$ cat config.mk
export PLATFORM = asap7
export DESIGN_NAME = lfsr_engine_flat
export DESIGN_NICKNAME = d
export VERILOG_FILES = /design/src/rtl/lfsr_engine_if.sv /design/src/rtl/lfsr_engine.sv /design/src/flat_wrapper.sv
export SDC_FILE = /design/constraint.sdc
export NUM_CORES = 1
export LEC_CHECK = 0
export BUFFER_PORTS_ARGS = -buffer_cell BUFx2_ASAP7_75t_R
export CAP_MARGIN = 20
export CELL_PAD_IN_SITES_DETAIL_PLACEMENT = 1
export CELL_PAD_IN_SITES_GLOBAL_PLACEMENT = 1
export CORE_AREA = 1 1 10.5 10.7
export CORNER = BC
export CTS_CLUSTER_DIAMETER = 15
export DETAILED_ROUTE_END_ITERATION = 8
export DIE_AREA = 0 0 11.5 11.7
export PLACE_DENSITY = 0.81
export SYNTH_ARGS = -nofsm -noshare
export SYNTH_HDL_FRONTEND = slang
export SYNTH_SLANG_ARGS = --single-unit
$ cat constraint.sdc
# times in ps, capacitances in fF
create_clock -name clk -period 370 [get_ports clk]
set_input_delay 74 -clock clk [delete_from_list [all_inputs] [get_ports clk]]
set_output_delay 74 -clock clk [all_outputs]
set_load 1 [all_outputs]
$ cat src/rtl/lfsr_engine_if.sv
// Control and observation bundle for lfsr_engine: step/load controls in, state and period out.
interface lfsr_engine_if #(
    parameter int unsigned WIDTH = 8,
    parameter int unsigned CNT_W = 16
);
    logic              en;
    logic [1:0]        mode;
    logic              din;
    logic              load;
    logic [WIDTH-1:0]  pdata;
    logic [WIDTH-1:0]  qdata;
    logic              dout;
    logic              lockup;
    logic              period_valid;
    logic [CNT_W-1:0]  period;

    // Driver side: issues controls, observes state.
    modport master (
        output en, mode, din, load, pdata,
        input  qdata, dout, lockup, period_valid, period
    );

    // Engine side.
    modport slave (
        input  en, mode, din, load, pdata,
        output qdata, dout, lockup, period_valid, period
    );
endinterface

$ cat src/rtl/lfsr_engine.sv
// Galois right-shift LFSR with free-run, scrambler and signature modes,
// zero-state recovery in free-run, and cycle-length measurement.
module lfsr_engine #(
    parameter int unsigned      WIDTH = 8,
    parameter logic [WIDTH-1:0] TAPS  = WIDTH'(8'hB3),
    parameter logic [WIDTH-1:0] SEED  = WIDTH'(8'h01),
    parameter int unsigned      CNT_W = 16
) (
    input logic          clk,
    input logic          arst,
    lfsr_engine_if.slave bus
);

    localparam logic [1:0] MODE_HOLD = 2'b00;
    localparam logic [1:0] MODE_FREE = 2'b01;
    localparam logic [1:0] MODE_SCRM = 2'b10;
    localparam logic [1:0] MODE_SIGN = 2'b11;

    logic [WIDTH-1:0] q_r;
    logic [WIDTH-1:0] snap_r;
    logic [CNT_W-1:0] cnt_r;
    logic [CNT_W-1:0] period_r;
    logic             pvalid_r;
    logic             lockup_r;

    logic             fb;
    logic             ib;
    logic             step;
    logic             recover;
    logic             match;
    logic [WIDTH-1:0] next_q;
    logic [CNT_W-1:0] cnt_inc;

    // Feedback/input bit selection, next state, and step qualifiers.
    always_comb begin
        fb = q_r[0];
        ib = 1'b0;
        case (bus.mode)
            MODE_SCRM: ib = bus.din;
            MODE_SIGN: fb = q_r[0] ^ bus.din;
            default:   ;
        endcase
        next_q  = {ib, q_r[WIDTH-1:1]} ^ (TAPS & {WIDTH{fb}});
        step    = ~bus.load & bus.en & (bus.mode != MODE_HOLD);
        recover = (bus.mode == MODE_FREE) && (q_r == '0);
        match   = (next_q == snap_r);
        cnt_inc = (cnt_r == {CNT_W{1'b1}}) ? cnt_r : cnt_r + CNT_W'(1);
    end

    // State, snapshot, step counter and period registers; load beats step.
    always_ff @(posedge clk or negedge arst) begin
        if (!arst) begin
            q_r      <= SEED;
            snap_r   <= SEED;
            cnt_r    <= '0;
            period_r <= '0;
            pvalid_r <= 1'b0;
            lockup_r <= 1'b0;
        end else begin
            lockup_r <= 1'b0;
            if (bus.load) begin
                q_r      <= bus.pdata;
                snap_r   <= bus.pdata;
                cnt_r    <= '0;
                pvalid_r <= 1'b0;
            end else if (step) begin
                if (recover) begin
                    q_r      <= SEED;
                    snap_r   <= SEED;
                    cnt_r    <= '0;
                    lockup_r <= 1'b1;
                end else begin
                    q_r <= next_q;
                    if (match) begin
                        period_r <= cnt_inc;
                        pvalid_r <= 1'b1;
                        cnt_r    <= '0;
                    end else begin
                        cnt_r <= cnt_inc;
                    end
                end
            end
        end
    end

    assign bus.qdata        = q_r;
    assign bus.dout         = q_r[0];
    assign bus.lockup       = lockup_r;
    assign bus.period_valid = pvalid_r;
    assign bus.period       = period_r;

    // Mode names kept for readability of the case above; hold is the default arm.
    logic unused_mode_names;
    assign unused_mode_names = ^{MODE_HOLD, MODE_FREE};

endmodule

$ cat src/flat_wrapper.sv
// flat-port wrapper written by rule: the top's interface ports become plain ports
module lfsr_engine_flat 
#(
    parameter int unsigned      WIDTH = 8,
    parameter logic [WIDTH-1:0] TAPS  = WIDTH'(8'hB3),
    parameter logic [WIDTH-1:0] SEED  = WIDTH'(8'h01),
    parameter int unsigned      CNT_W = 16
)
  (clk, arst, bus_en, bus_mode, bus_din, bus_load, bus_pdata, bus_qdata, bus_dout, bus_lockup, bus_period_valid, bus_period);
  lfsr_engine_if #(.WIDTH(WIDTH), .CNT_W(CNT_W)) bus_i ();
  input logic clk;
  input logic arst;
  input wire logic [$bits(bus_i.en)-1:0] bus_en;
  input wire logic [$bits(bus_i.mode)-1:0] bus_mode;
  input wire logic [$bits(bus_i.din)-1:0] bus_din;
  input wire logic [$bits(bus_i.load)-1:0] bus_load;
  input wire logic [$bits(bus_i.pdata)-1:0] bus_pdata;
  output wire logic [$bits(bus_i.qdata)-1:0] bus_qdata;
  output wire logic [$bits(bus_i.dout)-1:0] bus_dout;
  output wire logic [$bits(bus_i.lockup)-1:0] bus_lockup;
  output wire logic [$bits(bus_i.period_valid)-1:0] bus_period_valid;
  output wire logic [$bits(bus_i.period)-1:0] bus_period;
  assign bus_i.en = bus_en;
  assign bus_i.mode = bus_mode;
  assign bus_i.din = bus_din;
  assign bus_i.load = bus_load;
  assign bus_i.pdata = bus_pdata;
  assign bus_qdata = bus_i.qdata;
  assign bus_dout = bus_i.dout;
  assign bus_lockup = bus_i.lockup;
  assign bus_period_valid = bus_i.period_valid;
  assign bus_period = bus_i.period;
  lfsr_engine #(.WIDTH(WIDTH), .TAPS(TAPS), .SEED(SEED), .CNT_W(CNT_W)) u_core (.clk(clk), .arst(arst), .bus(bus_i));
endmodule
==> metrics.md, run 1 <==
| Metric | Value |
|---|---|
| Status | `finished, final reports clean` |
| Gate power share | `0.285` |
| Num ports | `42` |
| Worst Path Arrival | `292 ps` |
| Worst Path Required | `399 ps` |
| Most frequent cells in the layout | `INVx1, DFFASRHQNx1, TIEHIx1` |
| GRT Util Overall | `0.0836` |
| Post-synthesis sequential area ratio | `0.431` |
| Post-CTS Resized | `0` |
| RSZ-0062 raised after global routing | `false` |
| CP Launch Type | `flip-flop` |
| Port bufs | `41` |
| Yosys reg bits | `50` |
| Post-Synthesis Cells | `305` |
| Total of max-cap violations | `0` |
| Wl on M2 | `313 um` |
| Setup TNS | `0 ps` |
| CTS sink count | `50` |
| Clock root cell | `BUFx2` |
| WL/cell | `1.95 um` |
| Total gr overflow | `0` |
| Most common cell after layout, fill and taps aside | `INVx1` |
| Flop pwr share | `0.472` |
| Critical path type | `flip-flop to flip-flop` |
| Slew Viols, Final | `0` |
| Drt drc | `0` |
| Worst-path clk slew | `34 ps` |
| Pint | `248 uW` |
| Worst Path Max Fanout | `28` |
| CTS Buf Count | `5` |
| Pwr Density | `7670 nW/um2` |
| Slew @ Worst Pin | `107 ps` |
| Design Power | `387 uW` |
| Final non-filler cell total | `459` |
| N_diodes | `0` |
| FP Rows | `35` |
| Initial cell density of the core | `0.492` |
| Synthesis Warnings | `1` |
| M3 WL | `495 um` |
| Syn avg cell area | `0.144 um2` |
| Share of cells above drive strength 1 | `0.270` |
| Core ar. | `89.3 um2` |
| P_sw | `138 uW` |
| M4 Routed Length | `57 um` |
| Vias/cell | `6.64` |
| Synth-to-layout area growth | `14.7%` |
| Critical Path End Type | `flip-flop` |
| DP HPWL | `671 um` |
| CTS tree | `done` |
| Vias in the first global route | `3007` |
| Distinct cell type count after synthesis | `42` |
| Drt total wl | `894 um` |
| Latest clock arrival within the worst-skew pair | `44 ps` |
| H-tree levels | `2` |
| FILL cells | `674` |
| Clk pwr share | `0.243` |
| Net Sw Frac | `0.357` |
| Fmax | `3800 MHz` |
| Final #Nets | `403` |
| Setup slack after layout | `107 ps` |
| First-pass GRT wire length | `1.45 mm` |
| First DRT Iteration DRCs | `67` |
| Die Y | `11.7 um` |
| Tmin final | `263 ps` |
| Die area | `135 um2` |
| Crit share post-route | `0.710` |
| HP Class | `primary input to asynchronous set/reset pin` |
| Fin. Hold Viols | `0` |
| Worst slack, placed | `83.7 ps` |
| Postcts setup bufs | `0` |
| Largest net degree at the start of global routing | `38` |
| Die X | `11.5 um` |
| Hold Buf Count CTS | `0` |
| Rel. slew slack | `0.666` |
| DRT antenna net count | `0` |
| CTS Buffer Depth | `2` |
| Worst vdd ir | `0.00181 V` |
| DR top layer | `M5` |
| Cell Area, Synth | `43.9 um2` |
| TritonRoute pass-1 iters | `3` |
| P_leak | `25.5 nW` |
| Final GP Congestion | `0.555` |
| Vias | `3049` |
| Final setup vio count | `0` |
| Final core utilization | `0.564` |
| # placed instances | `451` |
| Worst Clk Skew | `5.24 ps` |
## path summary, 6_finish.rpt
| path | slack, ps | depth (start not counted) | end | start |
|---|---|---|---|---|
| hold / removal | 28 | 1 | u_core.snap_r[3] | arst |
| setup reg to reg | 107 | 7 | u_core.cnt_r[8] | u_core.bus.qdata[0] |
| setup / recovery | 107 | 7 | u_core.cnt_r[8] | u_core.bus.qdata[0] |
| min in group clk | 38 | 1 | u_core.bus.period_valid | u_core.bus.period_valid |
| max in group asynchronous | 272 | 2 | u_core.bus.period[8] | arst |
| hold reg to reg | 38 | 1 | u_core.bus.period_valid | u_core.bus.period_valid |
## worst max-delay path, stage by stage (launching register included)
cell and delay [ps]:
DFFASRHQNx1 69, XNOR2x1 26, XNOR2x1 20, XOR2x2 19, OA211x2 32, BUFx3 32, NOR2x1 22, AO221x1 23
## per-layer routing
| metal | GRT usage | vias up |
|---|---|---|
| M1 | - | 1147 |
| M2 | 0.168 | 1749 |
| M3 | 0.193 | 123 |
| M4 | 0.0206 | 30 |
| M5 | 0.0226 | 0 |
| M6 | 0 | 0 |
| M7 | 0 | - |
## Yosys cell counts
library cell	number	area [um2]
NAND2x2	1	0.146
DFFASRHQNx1	50	19.0
OR5x2	1	0.131
TIEHIx1	1	0.0437
AOI22x1	3	0.437
NAND2x1	12	1.05
OAI21x1	8	0.933
XNOR2x1	4	0.700
AO221x1	1	0.146
AND5x2	1	0.292
AND3x1	12	1.05
AND4x1	8	0.816
AND2x2	6	0.525
AND2x4	1	0.146
AO32x1	1	0.117
OR3x4	2	0.262
OR4x2	2	0.233
OR3x1	15	1.31
AO21x2	1	0.102
NOR2x1	10	0.875
AOI21x1	18	2.10
AO21x1	19	1.66
OA211x2	8	0.933
XNOR2x2	11	1.76
OA222x2	1	0.175
AND5x1	1	0.117
BUFx3	3	0.262
INVx2	1	0.0583
BUFx2	10	0.729
INVx1	51	2.23
OR3x2	1	0.102
OA22x2	1	0.146
BUFx4f	2	0.233
OAI22x1	9	1.31
BUFx6f	3	0.437
XOR2x2	5	0.802
AO22x1	7	0.919
OA31x2	2	0.437
OA21x2	6	0.612
OR4x1	2	0.204
OR5x1	3	0.350
OR2x2	1	0.0875
## layout make-up
class                           count  area [um2]  area share
Clock buffer                        6       0.437     0.00868
Sequential cell                    50        19.0       0.376
Inverter                           52        2.29      0.0454
Timing Repair Buffer               45        3.34      0.0662
Multi-Input combinational cell    184        21.0       0.417
Tie cell                           50        2.19      0.0434
Tap cell                           70        2.04      0.0405
Clock inverter                      2       0.160     0.00318
## metrics by stage
step           hold slack, ps  instance area [um2]
4_1_cts                  28.0                 50.4
2_1_floorplan            37.0                 46.1
3_3_place_gp             38.1                 49.8
3_5_place_dp             38.5                 49.8
5_1_grt                  26.2                 50.4
6_report                 28.5                 50.4
## state kept, by name, summed over array words and instances, names as in the netlist
signal                   flops
u_core.snap_r                8
u_core.bus.lockup            1
u_core.cnt_r                16
u_core.bus.qdata             8
u_core.bus.period           16
u_core.bus.period_valid      1
## cells by family (layout without fill, tap and decap cells)
kind of cell	Yosys count	in the layout	share of synthesized area
compound gates	85	85	0.228
simple gates	79	79	0.175
buf+inv	70	105	0.0899
flops	50	50	0.431
xor+xnor	20	20	0.0743
other cells	1	50	0.000995
## power by group through the flow
stage	Combinational (mW)	Clock (mW)	Sequential, mW
after floorplan	0.0880	0	0.182
after global placement	0.110	0	0.187
final	0.110	0.0941	0.182
after CTS	0.111	0.0960	0.183
after detailed placement	0.111	0	0.187
after global routing	0.116	0.100	0.184
Note: power is estimated with default switching activity, not from simulation.
==> inputs of run 2 (changes only) <==
- CORE_AREA: 1 1 10.5 10.7 -> 1 1 10.8 11
- DIE_AREA: 0 0 11.5 11.7 -> 0 0 11.8 12
- PLACE_DENSITY: 0.81 -> 0.77
- clock period: 370 -> 260 ps (I/O delays scaled with it)
==> run 2 against run 1 <==
Against the previous run: critical path type unchanged; sequential share of layout area decreased by 1.2 points; maximum frequency up 7.8%; global-route usage about the same; count of clock-buffer cells in the layout unchanged; worst hold slack worse by 14 ps; clock skew increased by 0.47 ps; clock power up 68%; combinational power up 51%; via count up 2.5%; sequential power up 41%; total power up 50%; design area increased by 3.2%.
==> metrics.md, run 2 (synthesis results as in run 1) <==
| Metric | Value |
|---|---|
| Cells on worst reg2reg path | `6` |
| Worst hold stages | `2` |
| Drt total wl | `947 um` |
| P_leak | `27.8 nW` |
| Worst slack, placed | `7.49 ps` |
| Hold_sp | `bus_load` |
| FILL cells | `695` |
| Fmax | `4100 MHz` |
| Final #Nets | `417` |
| Design Power | `580 uW` |
| Final setup vio count | `0` |
| Most common cell after layout, fill and taps aside | `INVx1` |
| Latest clock arrival within the worst-skew pair | `44 ps` |
| Worst vdd ir | `0.00305 V` |
| Slew Viols, Final | `0` |
| Synth-to-layout area growth | `18.4%` |
| CTS tree | `done` |
| H-tree levels | `2` |
| Pwr Density | `11100 nW/um2` |
| First-pass GRT wire length | `1.53 mm` |
| Postcts setup bufs | `0` |
| Reg2reg setup slack | `16 ps` |
| Die X | `11.8 um` |
| DRT antenna net count | `0` |
| Fin. Hold Viols | `0` |
| GRT Util Overall | `0.0834` |
| Hold Buf Count CTS | `0` |
| Most frequent cells in the layout | `INVx1, DFFASRHQNx1, TIEHIx1` |
| Clock root cell | `BUFx2` |
| HP Class | `primary input to flip-flop` |
| Worst Path Arrival | `273 ps` |
| Share of cells above drive strength 1 | `0.295` |
| Num ports | `42` |
| CTS Buf Count | `5` |
| Total of max-cap violations | `0` |
| Crit share post-route | `0.938` |
| Rel. slew slack | `0.647` |
| CP Launch Type | `flip-flop` |
| Setup TNS | `0 ps` |
| Port bufs | `41` |
| CTS sink count | `50` |
| Final core utilization | `0.548` |
| Core ar. | `95.0 um2` |
| Setup slack after layout | `16.1 ps` |
| Die area | `142 um2` |
| Status | `finished, final reports clean` |
| R2R Path End | `u_core.cnt_r[8]` |
| WL/cell | `1.99 um` |
| Total gr overflow | `0` |
| Worst Path Max Fanout | `6` |
| Worst-path clk slew | `37 ps` |
| Critical path type | `flip-flop to flip-flop` |
| CTS Buffer Depth | `2` |
| Die Y | `12 um` |
| First DRT Iteration DRCs | `49` |
| Crit Reg-Reg Startpoint | `u_core.cnt_r[11]` |
| Worst Path Required | `289 ps` |
| Sink of the worst hold path | `u_core.snap_r[0]` |
| RSZ-0062 raised after global routing | `false` |
| Drt drc | `0` |
| Vias/cell | `6.58` |
| FP Rows | `36` |
| Worst Clk Skew | `5.71 ps` |
| TritonRoute pass-1 iters | `3` |
| Critical Path End Type | `flip-flop` |
| Largest net degree at the start of global routing | `32` |
| Tmin final | `244 ps` |
| Slew @ Worst Pin | `113 ps` |
| Vias | `3126` |
| Vias in the first global route | `3080` |
| Post-CTS Resized | `0` |
| Final GP Congestion | `0.544` |
| Initial cell density of the core | `0.463` |
| DP HPWL | `725 um` |
| N_diodes | `0` |
[run 2: cell count changes in the layout (fill, tap and decap cells not counted)]
cell / delta
BUFx6f: +3
INVx5: +1
BUFx12: +1
BUFx2: -1
BUFx3: +11
INVx4: -1
[run 2: layer usage]
| layer | GRT usage | vias to the layer above | wire length [um] |
|---|---|---|---|
| M1 | - | 1173 | - |
| M7 | 0 | - | 0 |
| M6 | 0 | 0 | 0 |
| M5 | 0.0211 | 0 | 25 |
| M4 | 0.0195 | 27 | 53 |
| M3 | 0.190 | 116 | 528 |
| M2 | 0.172 | 1810 | 338 |
[run 2: metrics by stage]
stage	cell area (um2)	instances	hold WS, ps
CTS	52.0	475	13.7
finish	52.0	475	14.4
floorplan	46.1	354	26.2
global route	52.0	475	12.9
detailed placement	51.3	467	39.6
global placement	51.3	467	38.0
[run 2: worst max path at each step]
stage / slack (ps) / start / cells after the start / to
floorplan: 27 / u_core.cnt_r[9] / 6 / u_core.cnt_r[9]
global placement: 10 / bus_mode[1] / 8 / u_core.bus.period[13]
detailed placement: 7 / bus_mode[1] / 8 / u_core.bus.period[13]
CTS: 15 / u_core.cnt_r[11] / 6 / u_core.bus.period[10]
global route: 9 / u_core.cnt_r[11] / 6 / u_core.bus.period[10]
finish: 16 / u_core.cnt_r[11] / 6 / u_core.cnt_r[8]
[run 2: area by class of cell]
class                           instances  area, um2  share of cell area
Sequential cell                        50       19.0               0.364
Clock buffer                            6      0.598              0.0115
Tap cell                               72       2.10              0.0403
Clock inverter                          2      0.175             0.00336
Timing Repair Buffer                   59       4.74              0.0911
Tie cell                               50       2.19              0.0420
Multi-Input combinational cell        184       21.0               0.403
Inverter                               52       2.29              0.0440
[run 2: critical path: stages, from the launching register on]
cell and delay, ps:
DFFASRHQNx1 50, OR5x1 46, OR5x1 48, AND5x2 36, OR3x1 24, NOR2x1 7, AO221x1 15
[run 2: where the power goes]
part | internal (mW) | switching [mW] | leakage (nW)
Combinational | 0.0844 | 0.0813 | 21.6
Sequential | 0.236 | 0.0195 | 5.62
Clock | 0.0587 | 0.0997 | 0.576
